--- config.mk ---
export PLATFORM = asap7
export DESIGN_NAME = digit_serial_adder16_flat
export DESIGN_NICKNAME = d
export VERILOG_FILES = /design/src/rtl/adder_pkg.sv /design/src/rtl/digit_serial_adder16_if.sv /design/src/rtl/r4_adder.sv /design/src/rtl/digit_serial_adder16.sv /design/src/flat_wrapper.sv
export SDC_FILE = /design/constraint.sdc
export NUM_CORES = 1
export LEC_CHECK = 0
export BUFFER_PORTS_ARGS = -buffer_cell BUFx2_ASAP7_75t_R
export CAP_MARGIN = 20
export CORE_ASPECT_RATIO = 1.75
export CORE_MARGIN = 1
export CORE_UTILIZATION = 56
export CORNER = TC
export DETAILED_ROUTE_END_ITERATION = 8
export PLACE_DENSITY_LB_ADDON = 0.15
export SYNTH_ARGS = -nofsm -noshare
export SYNTH_HDL_FRONTEND = slang
export SYNTH_SLANG_ARGS = --single-unit
--- constraint.sdc ---
# times in ps, capacitances in fF
create_clock -name clk -period 575 [get_ports clk]
set_clock_uncertainty 10 [all_clocks]
set_input_delay 57.5 -clock clk [delete_from_list [all_inputs] [get_ports clk]]
set_output_delay 57.5 -clock clk [all_outputs]
set_load 0.5 [all_outputs]
--- src/rtl/adder_pkg.sv ---
// Shared constants for the digit-serial adder: slice width, FSM encodings and
// a helper for sizing the slice counter.
package adder_pkg;

  localparam int SLICE_W = 4;

  typedef enum logic [1:0] {
    ST_IDLE = 2'd0,
    ST_BUSY = 2'd1,
    ST_DONE = 2'd2
  } state_e;

  // Slice counter width; never narrower than one bit.
  function automatic int cnt_w(input int nslice);
    return (nslice > 1) ? $clog2(nslice) : 1;
  endfunction

endpackage

--- src/rtl/digit_serial_adder16_if.sv ---
// Operand/result channels of digit_serial_adder16.
// DIGIT_SERIAL_ADDER_OVF_EN adds the signed-overflow flag ovf.
interface digit_serial_adder16_if #(parameter int WIDTH = 16);
  logic             in_valid;
  logic             in_ready;
  logic [WIDTH-1:0] a;
  logic [WIDTH-1:0] b;
  logic             cin;
  logic             out_valid;
  logic             out_ready;
  logic [WIDTH-1:0] sum;
  logic             cout;
  logic             busy;
`ifdef DIGIT_SERIAL_ADDER_OVF_EN
  logic             ovf;
`endif

  modport master (
    output in_valid, a, b, cin, out_ready,
    input  in_ready, out_valid, sum, cout, busy
`ifdef DIGIT_SERIAL_ADDER_OVF_EN
    , input ovf
`endif
  );

  modport slave (
    input  in_valid, a, b, cin, out_ready,
    output in_ready, out_valid, sum, cout, busy
`ifdef DIGIT_SERIAL_ADDER_OVF_EN
    , output ovf
`endif
  );
endinterface

--- src/rtl/r4_adder.sv ---
// Combinational 4-bit ripple-carry slice: {cout, s} = a + b + cin.
module r4_adder
  import adder_pkg::*;
(
  input  logic [SLICE_W-1:0] a,
  input  logic [SLICE_W-1:0] b,
  input  logic               cin,
  output logic [SLICE_W-1:0] s,
  output logic               cout
);
  assign {cout, s} = (SLICE_W+1)'(a) + (SLICE_W+1)'(b) + (SLICE_W+1)'(cin);
endmodule

--- src/rtl/digit_serial_adder16.sv ---
// Digit-serial WIDTH-bit adder: one 4-bit ripple slice per cycle, LSB first,
// inter-slice carry kept in a register. Optional ovf via DIGIT_SERIAL_ADDER_OVF_EN.
module digit_serial_adder16
  import adder_pkg::*;
#(
  parameter int WIDTH = 16,
  parameter int SLICE = SLICE_W
) (
  input  logic                  clk,
  input  logic                  rst,
  digit_serial_adder16_if.slave bus
);
  localparam int NSLICE = WIDTH / SLICE;
  localparam int CW     = cnt_w(NSLICE);

  state_e                        state_q, state_d;
  logic [CW-1:0]                 cnt_q;
  logic                          carry_q;
  logic [NSLICE-1:0][SLICE-1:0]  opa_q, opb_q, res_q;
  logic                          cout_q;
  logic                          accept, last;
  logic [SLICE-1:0]              sl_a, sl_b, sl_s;
  logic                          sl_c;

  assign bus.in_ready  = ~rst & ((state_q == ST_IDLE) |
                                 ((state_q == ST_DONE) & bus.out_ready));
  assign bus.out_valid = (state_q == ST_DONE);
  assign bus.busy      = (state_q == ST_BUSY);
  assign bus.sum       = res_q;
  assign bus.cout      = cout_q;

  assign accept = bus.in_valid & bus.in_ready;
  assign last   = (cnt_q == CW'(NSLICE - 1));
  assign sl_a   = opa_q[cnt_q];
  assign sl_b   = opb_q[cnt_q];

  r4_adder u_slice (
    .a    (sl_a),
    .b    (sl_b),
    .cin  (carry_q),
    .s    (sl_s),
    .cout (sl_c)
  );

  always_comb begin
    state_d = state_q;
    case (state_q)
      ST_IDLE: if (accept) state_d = ST_BUSY;
      ST_BUSY: if (last)   state_d = ST_DONE;
      ST_DONE: if (bus.out_ready) state_d = bus.in_valid ? ST_BUSY : ST_IDLE;
      default: state_d = ST_IDLE;
    endcase
  end

  always_ff @(posedge clk) begin
    if (rst) state_q <= ST_IDLE;
    else     state_q <= state_d;
  end

  // Datapath. The result register is only rewritten slice by slice in BUSY,
  // so sum stays put in DONE and after returning to IDLE.
  always_ff @(posedge clk) begin
    if (rst) begin
      cnt_q   <= '0;
      carry_q <= 1'b0;
      opa_q   <= '0;
      opb_q   <= '0;
      res_q   <= '0;
      cout_q  <= 1'b0;
    end else if (accept) begin
      opa_q   <= bus.a;
      opb_q   <= bus.b;
      carry_q <= bus.cin;
      cnt_q   <= '0;
    end else if (state_q == ST_BUSY) begin
      res_q[cnt_q] <= sl_s;
      carry_q      <= sl_c;
      cnt_q        <= cnt_q + CW'(1);
      if (last) cout_q <= sl_c;
    end
  end

`ifdef DIGIT_SERIAL_ADDER_OVF_EN
  logic ovf_q;
  logic msb_cin;

  // Carry into the MSB recovered from the sum bit: s = a ^ b ^ c_in.
  assign msb_cin = sl_a[SLICE-1] ^ sl_b[SLICE-1] ^ sl_s[SLICE-1];
  assign bus.ovf = ovf_q;

  always_ff @(posedge clk) begin
    if (rst)                                ovf_q <= 1'b0;
    else if (!accept && state_q == ST_BUSY && last) ovf_q <= msb_cin ^ sl_c;
  end
`endif

endmodule
--- src/flat_wrapper.sv ---
// flat-port wrapper written by rule: the top's interface ports become plain ports
module digit_serial_adder16_flat import adder_pkg::*;
#(
  parameter int WIDTH = 16,
  parameter int SLICE = SLICE_W
)
  (clk, rst, bus_in_valid, bus_a, bus_b, bus_cin, bus_out_ready, bus_in_ready, bus_out_valid, bus_sum, bus_cout, bus_busy);
  digit_serial_adder16_if #(.WIDTH(WIDTH)) bus_i ();
  input  logic clk;
  input  logic rst;
  input wire logic [$bits(bus_i.in_valid)-1:0] bus_in_valid;
  input wire logic [$bits(bus_i.a)-1:0] bus_a;
  input wire logic [$bits(bus_i.b)-1:0] bus_b;
  input wire logic [$bits(bus_i.cin)-1:0] bus_cin;
  input wire logic [$bits(bus_i.out_ready)-1:0] bus_out_ready;
  output wire logic [$bits(bus_i.in_ready)-1:0] bus_in_ready;
  output wire logic [$bits(bus_i.out_valid)-1:0] bus_out_valid;
  output wire logic [$bits(bus_i.sum)-1:0] bus_sum;
  output wire logic [$bits(bus_i.cout)-1:0] bus_cout;
  output wire logic [$bits(bus_i.busy)-1:0] bus_busy;
  assign bus_i.in_valid = bus_in_valid;
  assign bus_i.a = bus_a;
  assign bus_i.b = bus_b;
  assign bus_i.cin = bus_cin;
  assign bus_i.out_ready = bus_out_ready;
  assign bus_in_ready = bus_i.in_ready;
  assign bus_out_valid = bus_i.out_valid;
  assign bus_sum = bus_i.sum;
  assign bus_cout = bus_i.cout;
  assign bus_busy = bus_i.busy;
  digit_serial_adder16 #(.WIDTH(WIDTH), .SLICE(SLICE)) u_core (.clk(clk), .rst(rst), .bus(bus_i));
endmodule
---- Word level (Yosys, flattened, before mapping) ----
Index checks and enable logic that the tools add are counted.
Widths: inputs -> output; s select.
operators by class
  magnitude comparators ................... 2
  reduce and logical (&&, ||, !) cells .... 7
  equal/unequal tests ..................... 6
  bitwise operators ....................... 6
  multiplexer cells ....................... 14
  $add $sub $neg .......................... 3
operators by type and width
  cell                 number
  $bmux 4 s2           2
  $bwmux 16            1
  $mux 4               3
  $demux 4 s2          1
  $mux 2               3
  $pmux 2 s3           1
  $reduce_and 3->1     2
  $add 4x4->5          1
  $add 5x1->5          1
  $eq 2x2->1 const B   2
  $ne 2x1->1 const B   2
  $and 1x1->1          3
  $lt 2x3->1 const B   1
  $mux 1               3
  $add 2x1->2 const B  1
  $eq 2x1->1 const B   1
  $ge 2x1->1 const B   1
  $logic_not 2->1      1
  $ne 2x2->1 const B   1
  $not 1->1            2
  $reduce_and 2->1     1
  $reduce_bool 2->1    1
  $reduce_or 2->1      1
  $logic_and 1x1->1    1
  $or 1x1->1           1
storage, ports and cells
  output and inout bits ................... 20
  logic and storage cells ................. 54
  register bits ........................... 54
  bits of input ports ..................... 37

---- Depth between registers and ports, before layout ----
Gate-level depths: netlist (run 1).
  depth in word-level cells ............... 7
  gate-level depth with buffers ........... 14
  depth with buffers taken out ............ 10

---- Hierarchy ----
Synthesis (run 1) repeated with hierarchy kept, for this count alone.
unflattened totals
  cell total of the unflattened synthesis .. 290
  area, all modules ....................... 37.179 um^2
modules (own cells, without submodules)
  module                instances  seq. area each (um^2)  area an instance (um^2)  cells each
  digit_serial_adder16  1          15.746                 35.386                   276
  r4_adder              1          0.000                  1.793                    14

---- Worst setup path before layout (run 1) ----
Ideal clock, no wire load.
  kind .................................... flip-flop to flip-flop
  from .................................... register u_core.cnt_q[1]
  to ...................................... register u_core.res_q (netlist bit u_core.bus.sum[3])
  clock period less this slack ............ 464.0 ps
  data required time ...................... 544.6 ps
  data arrival time ....................... 433.5 ps
  cell stages (with the launch flop) ...... 14
  buffers on the path ..................... 4
  setup slack ............................. 111.0 ps
  library setup time ...................... 20.4 ps
  cell sequence ........................... DFFHQNx1 BUFx12f BUFx12f BUFx4f BUFx2 OA211x2 AO21x1 FAx1 INVx1 FAx1 FAx1 OR3x2 NAND2x1 AO221x1
between the ends
  longest elaborated chain between the ends .. 5
  elaborated cells on any way between the ends .. 12
  those cells by class .................... add/sub (2); order compare (2); mux (7); reduce/logical (1)
RTL lines
  element                                               line                                        source
  start, declared                                       digit_serial_adder16.sv:17                  logic [CW-1:0] cnt_q;
  start signal, assigned                                digit_serial_adder16.sv:78                  cnt_q <= cnt_q + CW'(1);
  $bmux 4 s2 (tied with other cells)                    digit_serial_adder16.sv:34                  assign sl_a = opa_q[cnt_q];
  $mux 4 (not written as such) (tied with other cells)  digit_serial_adder16.sv:34
  $add 4x4->5 / $mux 4 (equally long branches)          r4_adder.sv:11, digit_serial_adder16.sv:76
  $add 5x1->5 / $demux 4 s2 (equally long branches)     r4_adder.sv:11, digit_serial_adder16.sv:76
  $bwmux 16 (*)                                         digit_serial_adder16.sv:76                  res_q[cnt_q] <= sl_s;
  end signal, assigned by index                         digit_serial_adder16.sv:76
  end, declared                                         digit_serial_adder16.sv:19                  logic [NSLICE-1:0][SLICE-1:0] opa_q, opb_q, res_q;
Every way passes the cells marked *; elsewhere a longest branch is shown, timed or not. The select of a mux whose other input is x is not followed.
A chain may end at the register's enable or synchronous reset.

---- Worst setup path after layout (run 1) ----
  from .................................... register u_core.cnt_q[1]
  to ...................................... register u_core.res_q (netlist bit u_core.bus.sum[14])
between the ends
  longest elaborated chain between the ends .. 5
  elaborated cells on any way between the ends .. 12
  those cells by class .................... add/sub (2); order compare (2); mux (7); reduce/logical (1)
RTL lines
  element                        line                                                    source
  $bmux 4 s2 (on tied branches)  digit_serial_adder16.sv:34, digit_serial_adder16.sv:35
  $mux 4 (on tied branches)      digit_serial_adder16.sv:34, digit_serial_adder16.sv:35
  $add 4x4->5 (*)                r4_adder.sv:11                                          assign {cout, s} = (SLICE_W+1)'(a) + (SLICE_W+1)'(b) + (SLICE_W+1)'(cin);
  $add 5x1->5 (*)                r4_adder.sv:11
  named net u_core.sl_s[2]       digit_serial_adder16.sv:22                              logic [SLICE-1:0] sl_a, sl_b, sl_s;
  $bwmux 16 (*)                  digit_serial_adder16.sv:76
The timed path passes the listed nets; every way through them passes the cells marked *. The select of a mux whose other input is x is not followed.

==> results of run 1 <==
-- layout make-up --
class	count	area (um2)	area share [%]
Clock buffer	7	0.656	1.49
Clock inverter	1	0.0729	0.166
Inverter	45	2.00	4.54
Multi-Input combinational cell	182	18.8	42.6
Sequential cell	54	15.7	35.8
Tap cell	80	2.33	5.30
Timing Repair Buffer	60	4.43	10.1
-- power groups by stage --
stage                     registers [W]  clock network (W)  logic [W]
after detailed placement       0.000129                  0  0.0000480
after CTS                      0.000124          0.0000541  0.0000481
final                          0.000124          0.0000534  0.0000481
after floorplan                0.000128                  0  0.0000402
after global routing           0.000125          0.0000572  0.0000510
after global placement         0.000129                  0  0.0000476
-- through the flow --
stage | std cells | util, % | worst slack (ps) | area [um2] | total power (W)
4_1_cts | 429 | 65.6 | 121 | 44.0 | 0.000227
6_report | 429 | 65.6 | 118 | 44.0 | 0.000226
2_1_floorplan | 303 | - | 111 | 38.6 | 0.000169
3_3_place_gp | 421 | 64.5 | 132 | 43.3 | 0.000177
5_1_grt | 429 | 65.6 | 100 | 44.0 | 0.000233
3_5_place_dp | 421 | 64.5 | 126 | 43.3 | 0.000177
-- logic make-up (layout without fill, tap and decap cells) --
group	after synthesis	count (layout)	synth area share, %
AO/OA/AOI/OAI	98	98	28.1
AND/OR/NAND/NOR	80	80	18.5
buffers and inverters	67	113	10.6
flip-flops	54	54	40.8
adder cells (fa/ha/maj)	3	3	1.59
XOR/XNOR	1	1	0.415
-- per-layer routing --
layer | track usage, % | vias up | part of all wire (%)
M7 | 0 | - | 0
M6 | 0 | 0 | 0
M5 | 2.85 | 0 | 3.9
M4 | 3.39 | 33 | 7.6
M3 | 17.9 | 123 | 53
M2 | 15.6 | 1436 | 36
M1 | - | 1125 | -
-- placed cells by master, fill, tap and decap left out, types with 5 or more instances in the layout --
master and instances:
BUFx2 58, OA211x2 57, DFFHQNx1 54, INVx1 43, NAND2x1 39, AO21x1 25, NOR2x1 12, AND3x1 8
AO221x1 6, OR2x2 5, BUFx4 5
-- final timing paths --
| check | end | startpoint | slack [ps] |
|---|---|---|---|
| hold reg to reg | u_core.bus.cout | u_core.bus.cout | 57 |
| setup reg to reg | u_core.bus.sum[14] | u_core.cnt_q[1] | 118 |
| hold / removal | u_core.state_q[1] | rst | 9 |
| setup / recovery | u_core.bus.sum[14] | u_core.cnt_q[1] | 118 |
-- worst max-delay path, delay by kind of cell (launching register included) --
kind	cells	cell delay [ps]
buffers and inverters	1	59
DFF	1	110
and+or+nand+nor	2	49
AOI/OAI and AO/OA	3	97
adders and majority gates	2	125
-- sequential cells by signal, summed over array words and instances, names as in the netlist --
signal,flops
u_core.state_q,2
u_core.opb_q,16
u_core.bus.cout,1
u_core.carry_q,1
u_core.bus.sum,16
u_core.cnt_q,2
u_core.opa_q,16
==> results.md, run 1 <==
- The worst setup path is launched from a flop.
- The final hold violation count is 0.
- The share of layout cells above drive strength 1 is 41.3%.
- The clock period could shrink to 457 ps.
- Counting flops with an async set or reset pin after synthesis yields a share of 0%.
- Clock tree synthesis selected as its root buffer the cell BUFx4.
- The worst register-to-register path has a depth of 8.
- The critical path capture point type is a flop.
- The number of diodes added for antenna fixing is 0.
- TritonCTS built the clock tree.
- The H-tree generated during clock tree synthesis spans 2 levels.
- The data required time of the critical path is 620 ps.
- The max-slew violation count was 0.
- The height of the chip is 13.0 um.
- The gate count after technology mapping is 303.
- For the final routed database, the setup TNS stands at 0 ps.
- The violation count after the first detailed-routing iteration is 93.
- The clock drives 54 sinks.
- The post-synthesis instance area is 38.6 um2.
- Net switching is 27.4% of the power.
- Dividing the synthesized area by the synthesized cell count gives 0.127 um2.
- After clock tree synthesis, the flow added hold-fix buffers numbering 0.
- The via count normalized by instance count is 6.33.
- The clock network burns 23.6% of the power.
- The count of buffers from port buffering is 56.
- The M4 wire length is 51 um.
- In this run, flip-flops and latches consume 55.0% of the power.
- From left edge to right edge, the die measures 8.28 um.
- In this run the power density over the cells is 5130 nW/um2.
- The final routed DRC violation total is 0.
- Across all layers, the routed design uses 2717 vias.
- The proportion of synthesized chip area in sequential cells is 40.8%.
- The flow ran to the end, and the final reports show no timing, DRC or antenna violations.
- The count of pins on the block boundary is 57.
- The initialized floorplan defines 40 standard-cell rows.
- The wire length of the first global-routing pass is 1130 um.
- The number of nets with antenna violations after routing is 0.
- The number of buffers added by the clock tree synthesis step is 5.
- The number of cells on the worst hold path is 2.
- Across all hold checks on the routed design, the worst slack comes to 8.89 ps.
- The number of max-cap violations is 0.
- Entering global routing, the biggest net connects 40 pins.
- The largest area contributor in the synthesized netlist is DFFHQNx1.
- Setup repair after global routing left no endpoint under its margin.
- On the critical path, the stage with the largest delay is an instance of DFFHQNx1.
- The total of warnings raised by yosys is 1.
- The congestion estimate from routability-driven global placement came to 0.498.
- The total setup buffers inserted after CTS is 0.
- Summed over all nets, wire length on M3 after detailed routing comes to 354 um.
- Summed over all layers, the global routing overflow is 0.
- The final-report setup violation count is 0.
- The worst ir drop on vdd is 1.78 mV.
- At the later pin of the worst-skew pair, clock insertion delay measures 59 ps.
- The final clock period utilization by the worst path is 79.6%.
- The clock edge transition at the registers on the reported setup and hold paths is 28 ps.
- The library cell with the highest instance count after synthesis is OA211x2.
- The total core area is 67.1 um2.
- The internal portion of the total power is 0.000164 W.
- Compared with the post-synthesis result, the final layout area differs by 14.0%.
- In the synthesized netlist the dominant register cell turns out to be DFFHQNx1.
- The relative slew slack is 30.8%.
- Along the worst path, the maximum fanout reaches 21.
- The worst hold path belongs to the class input port to flop.
- Counting instances in the post-synthesis netlist gives the leading cell types as OA211x2, DFFHQNx1, INVx1.
- The post-synthesis net count is 343.
- The number of global-route vias before repair is 2632.
- The first-pass iteration count of the detailed router is 3.
- The final layout contains 388 nets.
- In this run, the combinational gates consume 21.3% of the power.
- The signal arrival time at the worst endpoint is 503 ps.
- Once the floorplan was initialized, standard cells occupied 57.6% of the core.
- The filler cells instantiated in the layout total 404.
- The stage delay of the slowest cell on the critical path is 110 ps.
- After synthesis the netlist holds a flip-flop and latch count of 54.
- The critical path goes through BUFx3 -> NAND2x1 -> OA211x2 -> AO21x1 -> FAx1 -> FAx1 -> OR2x2 -> OA211x2.
- The critical path is of the flop to flop type.
- After synthesis, the cell types taking the most area are DFFHQNx1, OA211x2, NAND2x1.
- Across every metal layer, demand over resource in global routing totals 8.18%.
- The placed wire-length estimate is 514 um.
- The detail-routed net length per standard cell is 1.57 um.
- For the pin with the worst max-slew slack, the measured transition is 221 ps.
- The routed wire length is 674 um.
- The area share of the leading cell type in the synthesized netlist is 40.8%.
- In the final routing, the length of wire on M2 measures 241 um.
- The number of gates resized after CTS was 0.
- In this run, distinct cell masters in the synthesized netlist total 28.
- The die footprint is 107 um2.
- For this design the total switching power over the nets is 0.0000619 W.
- In this run the static leakage power is 37.5 nW.
- The highest attainable clock frequency is 2190 MHz.
- The maximum clock path buffer count is 2.
Power figures use the tool's default switching activity.
==> inputs of run 2 (changes only) <==
Settings changed: ABC_AREA from default to 1, CORE_UTILIZATION 56 to 55.
Clock period 575 ps to 453 ps, I/O delays scaled along.
==> results.md, run 2 <==
- For this run, the total global-route usage over all layers was measured as 8.39%.
- The max-slew violation count is 0.
- The number of clock buffers added by TritonCTS is 5.
- Tracing the worst setup path back leads to its startpoint at u_core.cnt_q[0].
- The clock passes through at most 2 buffers.
- At the worst endpoint, the required time is 490 ps.
- Global routing used 19.8% of the available M3 tracks.
- Summed over all layers, the global routing overflow is 0.
- The first-pass iteration count of the detailed router is 3.
- The reg-to-reg startpoint is u_core.cnt_q[0].
- Internal power comes to 0.000201 W.
- The root buffer selected by CTS is BUFx2.
- The M2 global-route usage is 14.1%.
- By instance count, the leading cell after synthesis is INVx1.
- Synthesis handed over a netlist of 270 instances.
- The busiest metal layer after global routing is M3.
- VDD sags by at most 2.04 mV.
- In the layout the commonest cells are BUFx2, INVx1, DFFHQNx1, AO22x2, AOI21x1.
- The final-layout setup total negative slack is 0 ps.
- The via count normalized by instance count is 5.64.
- The analysis attributes to cell leakage a power of 38.0 nW.
- In this run the core area contains 39 standard-cell rows.
- Grouping stages by cell kind, the critical path spends the most delay in adder cells.
- The net count of the finished layout is 401.
- Across the run, the number of max-cap violations was 0.
- The post-cts hold buffer count is 34.
- From bottom edge to top edge, the die measures 12.7 um.
- Once the floorplan was initialized, standard cells occupied 56.4% of the core.
- The fraction of synthesis flops using an asynchronous set or reset pin is 0%.
- For this run, the slowest stage of the critical path takes 85 ps.
- The post-synthesis net count is 310.
- The average instance in the mapped netlist occupies 0.133 um2.
- The worst setup path is of the flop to flop kind.
- The cell with the largest stage delay on the worst path is DFFHQNx1.
- Of the post-synthesis cell area, the dominant cell type holds 43.9%.
- The maximum level of the CTS H-tree is 2.
- The die footprint is 103 um2.
- The startpoint identified for the worst hold timing path is bus_a[9].
- After Yosys synthesis, and, or, nand and nor cells account for 10.9% of the synthesized area.
- The detail-routed net length per standard cell is 1.47 um.
- The post-synthesis instance area is 35.9 um2.
- The first routing iteration left 43 violations.
- The leading cell type in the layout, fill and taps excluded is BUFx2.
- Port buffering added 56 buffers.
- STA puts the critical path data arrival time at 457 ps.
- For this run, the number of Yosys warnings is 1.
- On the final layout, the worst hold slack is 6.18 ps.
- The number of nets with antenna violations after routing is 0.
- Measured against its own limit, the worst slew margin works out to 59.4%.
- The shortest period the worst path allows is 420 ps.
- Sequential cells account for 56.2% of the total power.
- Of the total synthesized cell area, the portion taken by full adders, half adders and majority gates is 1.71%.
- The clock sink count is 54.
- DFFHQNx1 takes more of the synthesized area than any other cell.
- In this run, synthesis produced a sequential element count of 54.
- The number of antenna diodes in the final layout is 0.
- The wire length of the first global-routing pass is 1100 um.
- The clock network accounts for 20.7% of the total power.
- After synthesis, the largest family of logic cells by area is compound AO/OA/AOI/OAI gates.
- By instance count, the cell type seen most on the critical path is FAx1.
- The worst-margin pin slew is 130 ps.
- The M4 layer usage reported by global route is 3.12%.
- The synthesized netlist devotes 31.4% of its cell area to compound gates.
- The routed via count is 2480.
- Sorting the synthesized cells by how often they occur yields INVx1, DFFHQNx1, AO22x2.
- The critical path capture point type is a flop.
- The number of instances resized during post-cts repair is 0.
- The final hold violation count is 0.
- The number of global-route vias before repair is 2584.
- For this design the top-level I/O count stands at 57.
- After synthesis, flip-flops and latches occupy 43.9% of the total area.
- The nature of the critical path startpoint is a flop.
- The netlist uses 26 different library cells.
- The post-synthesis xor/xnor area fraction is 0.447%.
- The total setup buffers inserted after CTS is 0.
- Routability-driven placement finished with a final weighted congestion of 0.503.
- Once routing completed, OpenROAD measured the worst setup slack at 33.0 ps.
- The path class of the tightest hold or removal check is input port to flop.
- The pin count of the biggest net entering global routing is 35.
- Walking the worst path, the cells encountered are NOR2x1 -> AO22x1 -> AO221x1 -> FAx1 -> INVx1 -> FAx1 -> FAx1 -> OA211x2.
- Together, buffers and inverters on the worst path number 1.
- In the post-synthesis netlist, the biggest area contributors are DFFHQNx1, AO22x2, INVx1.
- For this design the ratio of total power to cell area is 6350 nW/um2.
- In the routed design, unresolved DRC markers number 0.
- The routed design has 647 um of wire.
- The placed wire-length estimate is 523 um.
- The core region is 63.7 um2.
- The area growth from synthesis to final layout is 24.0%.
- The share of layout cells above drive strength 1 is 43.6%.
- The net switching component of the power is 0.0000815 W.
- Timing analysis after detailed placement gives a worst setup slack of 36.6 ps.
- The die is 8.11 um wide.
- In the synthesized netlist the dominant register cell turns out to be DFFHQNx1.
- The CTS tree is built.
- Clock-pin slew was measured on the worst setup and hold paths at 46 ps.
- The final-report setup violation count is 0.
- The final clock period utilization by the worst path is 92.7%.
- The worst-skew pair later-pin latency is 59 ps.
- Setup repair after global routing left no endpoint under its margin.
- The share of total power dissipated in combinational logic is 23.1%.
- In this run switching power makes up 28.8% of total power.
- For this run, the top clock speed supported by timing is 2380 MHz.
- In this run the worst path has a maximum fanout of 6.
- The flow ran to the end, and the final reports show no timing, DRC or antenna violations.
-- run 2: stage by stage --
stage	total power [W]	area (um2)	util, %	cells
floorplan	0.000214	35.9	-	270
global placement	0.000226	41.5	65.1	398
detailed placement	0.000226	41.5	65.1	398
CTS	0.000284	44.5	69.9	440
global route	0.000292	44.5	69.9	440
finish	0.000283	44.5	69.9	440
-- run 2: cells by family (layout without fill, tap and decap cells) --
group,Yosys count,count (layout)
buf+inv,78,170
fa+ha+maj,3,3
simple gates,42,42
xor+xnor,1,1
flops,54,54
compound gates,92,92
-- run 2: area by class of cell --
class | instances | area, um2
fill | 369 | 19.2
clock inverter | 1 | 0.0729
clock buffer | 7 | 0.510
tap | 78 | 2.27
inverter | 68 | 3.06
sequential | 54 | 15.7
timing repair buffer | 94 | 6.91
multi-input combinational | 138 | 15.9
-- run 2: path summary, 6_finish.rpt --
kind | endpoint | slack, ps | depth (start not counted)
worst min register to register | u_core.bus.sum[0] | 41 | 1
worst min-delay path | u_core.opa_q[9] | 6 | 3
worst max register to register | u_core.bus.sum[10] | 33 | 8
worst max-delay path | u_core.bus.sum[10] | 33 | 8
-- run 2: worst register-to-register path: cells and delay by family (launching register included) --
kind                     cells  stage delay (ps)
buffers and inverters        1               19
adder cells (fa/ha/maj)      3              148
AND/OR/NAND/NOR              1               36
AO/OA/AOI/OAI                3              113
flip-flops                   1               85
-- run 2: routing by layer --
| layer | share of wire, % | routed length (um) | up-vias |
|---|---|---|---|
| M4 | 6.5 | 42 | 31 |
| M2 | 32 | 207 | 1313 |
| M5 | 4.6 | 30 | 0 |
| M7 | 0 | 0 | - |
| M3 | 57 | 366 | 87 |
| M6 | 0 | 0 | 0 |
| M1 | - | - | 1049 |
-- run 2: power by group through the flow --
stage          clock (W)  combinational, W  sequential [W]
3_3_place_gp           0         0.0000603        0.000165
6_report       0.0000585         0.0000653        0.000159
3_5_place_dp           0         0.0000608        0.000165
4_1_cts        0.0000596         0.0000657        0.000159
2_1_floorplan          0         0.0000491        0.000165
5_1_grt        0.0000629         0.0000692        0.000159
==> inputs of run 3 (changes only) <==
Settings changed: BUFFER_PORTS_ARGS -buffer_cell BUFx2_ASAP7_75t_R to -buffer_cell BUFx4_ASAP7_75t_R.
==> results.md, run 3 (synthesis results as in run 2) <==
- The total routing usage reported by global routing is 8.74%.
- The routed via count is 2514.
- The min-delay analysis places its worst path in the category input port to flop.
- Leaving out fill and tap cells, the most frequent cell in the layout is INVx1.
- For this design the static power due to leakage is 41.7 nW.
- Data on the critical path is required at its endpoint by 491 ps.
- For this design the ratio of total power to cell area is 6240 nW/um2.
- Entering global routing, the biggest net connects 35 pins.
- The signal on the critical path passes through NOR2x1 -> AO22x1 -> AO221x1 -> FAx1 -> INVx1 -> FAx1 -> FAx1 -> BUFx3 -> OA21x2.
- The worst setup path is captured at a flop.
- 57 I/O pins were placed.
- The routed design has 679 um of wire.
- Clock tree synthesis inserted a total of 5 buffers.
- The number of global-route vias before repair is 2526.
- The max-slew violation count came to 0.
- After clock tree synthesis, the clock-pin slew on the worst setup and hold paths is 45 ps.
- Clock tree synthesis found a total of 54 sinks.
- The cell type with the highest occurrence count on the critical path is FAx1.
- Detailed placement ended at an HPWL of 530 um.
- The stage delay of the slowest cell on the critical path is 99 ps.
- The CTS tree is built.
- The area of all placed cells without fillers is 46.2 um2.
- The M4 layer usage reported by global route is 3.08%.
- The root buffer cell chosen for the clock tree is BUFx2.
- The final routed DRC violation total is 0.
- The number of max-cap violations is 0.
- The final clock period utilization by the worst path is 93.4%.
- For the final routed database, the setup TNS stands at 0 ps.
- The initial utilization of the core area, before any placement, comes to 56.4%.
- The number of nets with antenna violations after routing is 0.
- The relative slew slack is 61.8%.
- The floorplan step set the die width to 8.11 um.
- The placed instances occupy a cell area of 43.0 um2.
- The buffering stage count on the worst path with inverters included is 2.
- For this run, the top clock speed supported by timing is 2360 MHz.
- The worst-skew pair later-pin latency is 59 ps.
- Along the worst path, the maximum fanout reaches 9.
- After floorplanning, the core was divided into 39 placement rows.
- The worst setup path is of the flop to flop kind.
- For the pin with the worst max-slew slack, the measured transition is 122 ps.
- The die footprint is 103 um2.
- The clock period could shrink to 423 ps.
- Broken down by cell family, the worst path's largest delay share belongs to adder cells.
- At the end of routability-driven placement, the weighted congestion stood at 0.509.
- The worst-case IR drop observed on VDD is 1.87 mV.
- For this block, the initial DRC count from the detailed router was 53.
- The number of antenna diodes in the final layout is 0.
- The height of the chip is 12.7 um.
- The number of instances resized during post-cts repair is 0.
- The final-report setup violation count is 0.
- Input and output buffers added on the ports amount to 56.
- The flow ran to the end, and the final reports show no timing, DRC or antenna violations.
- The cell with the largest stage delay on the worst path is DFFHQNx1.
- For this run, the detailed router's first-pass iteration total came to 2.
- The global-route track usage on M3 is 20.3%.
- The final layout contains 403 nets.
- The total core area is 63.7 um2.
- For this run the aggregate overflow at the end of global routing stands at 0.
- The wire length of the first global-routing pass is 1140 um.
- The M2 global-route usage is 15.6%.
- Setup repair after global routing left no endpoint under its margin.
- STA classifies the critical path startpoint as a flop.
- The library cells used most frequently in the layout, excluding fill and tap cells, are INVx1, BUFx4, DFFHQNx1, BUFx2, AO22x2.
- Dividing the detail-routed wire length by the instance count gives 1.54 um.
- The area growth from synthesis to layout is 28.8%.
- The share of layout cells above drive strength 1 is 43.8%.
- The via count normalized by instance count is 5.70.
- The maximum level of the CTS H-tree is 2.
- The longest clock path from root to sink contains 2 buffers.
- Data on the critical path arrives at its endpoint at 461 ps.
- The final hold violation count is 0.
- The busiest metal layer after global routing is M3.
run 3: changes by cell type in the layout (fill, tap and decap cells not counted), sizes merged:
cell,delta
BUF,+2
INV,-1
run 3: worst register-to-register path: stages, from the launching register on:
cell and delay (ps):
DFFHQNx1 99, NOR2x1 42, AO22x1 34, AO221x1 38, FAx1 27, INVx1 19
FAx1 37, FAx1 59, BUFx3 29, OA21x2 21
run 3: per-stage QoR:
step	hold WS (ps)	util, %	setup slack [ps]	cells	total power [W]
floorplan	41.1	-	39.5	270	0.000214
global placement	42.9	67.5	19.2	397	0.000230
detailed placement	43.0	67.5	7.45	397	0.000231
CTS	12.9	72.2	4.87	438	0.000286
global route	8.77	72.6	12.0	441	0.000297
finish	12.7	72.6	29.8	441	0.000288
run 3: cell type report:
class                   instances  area [um2]
repair buffers                 96        8.72
clock buffers                   7       0.510
inverters                      68        3.06
flip-flops and latches         54        15.7
multi-input cells             138        15.9
well taps                      78        2.27
fillers                       348        17.4
run 3: worst paths after layout:
path                     startpoint                end  slack [ps]  cells after the start
setup / recovery    u_core.cnt_q[0]  u_core.bus.sum[2]          30                      9
hold / removal                  rst  u_core.bus.sum[7]          13                      3
setup reg to reg    u_core.cnt_q[0]  u_core.bus.sum[2]          30                      9
hold reg to reg   u_core.bus.sum[0]  u_core.bus.sum[0]          40                      1
run 3: report_power, final:
part	internal [W]	switching (W)	leakage, nW
registers	0.000154	0.00000509	12.1
clock network	0.0000156	0.0000409	0.477
logic	0.0000375	0.0000350	29.2
total	0.000207	0.0000810	41.7
run 3: per-layer routing:
| metal | vias to the layer above | routed length, um |
|---|---|---|
| M7 | - | 0 |
| M6 | 0 | 0 |
| M5 | 0 | 28 |
| M4 | 35 | 35 |
| M3 | 92 | 386 |
| M2 | 1335 | 228 |
| M1 | 1052 | - |
run 3: what timing repair did:
item | 4_1_cts | 5_1_grt
hold buffers | 34 | 0
hold endpoints to repair | 34 | 0
endpoints found under the setup margin | 0 | 7
setup buffers | 0 | 3
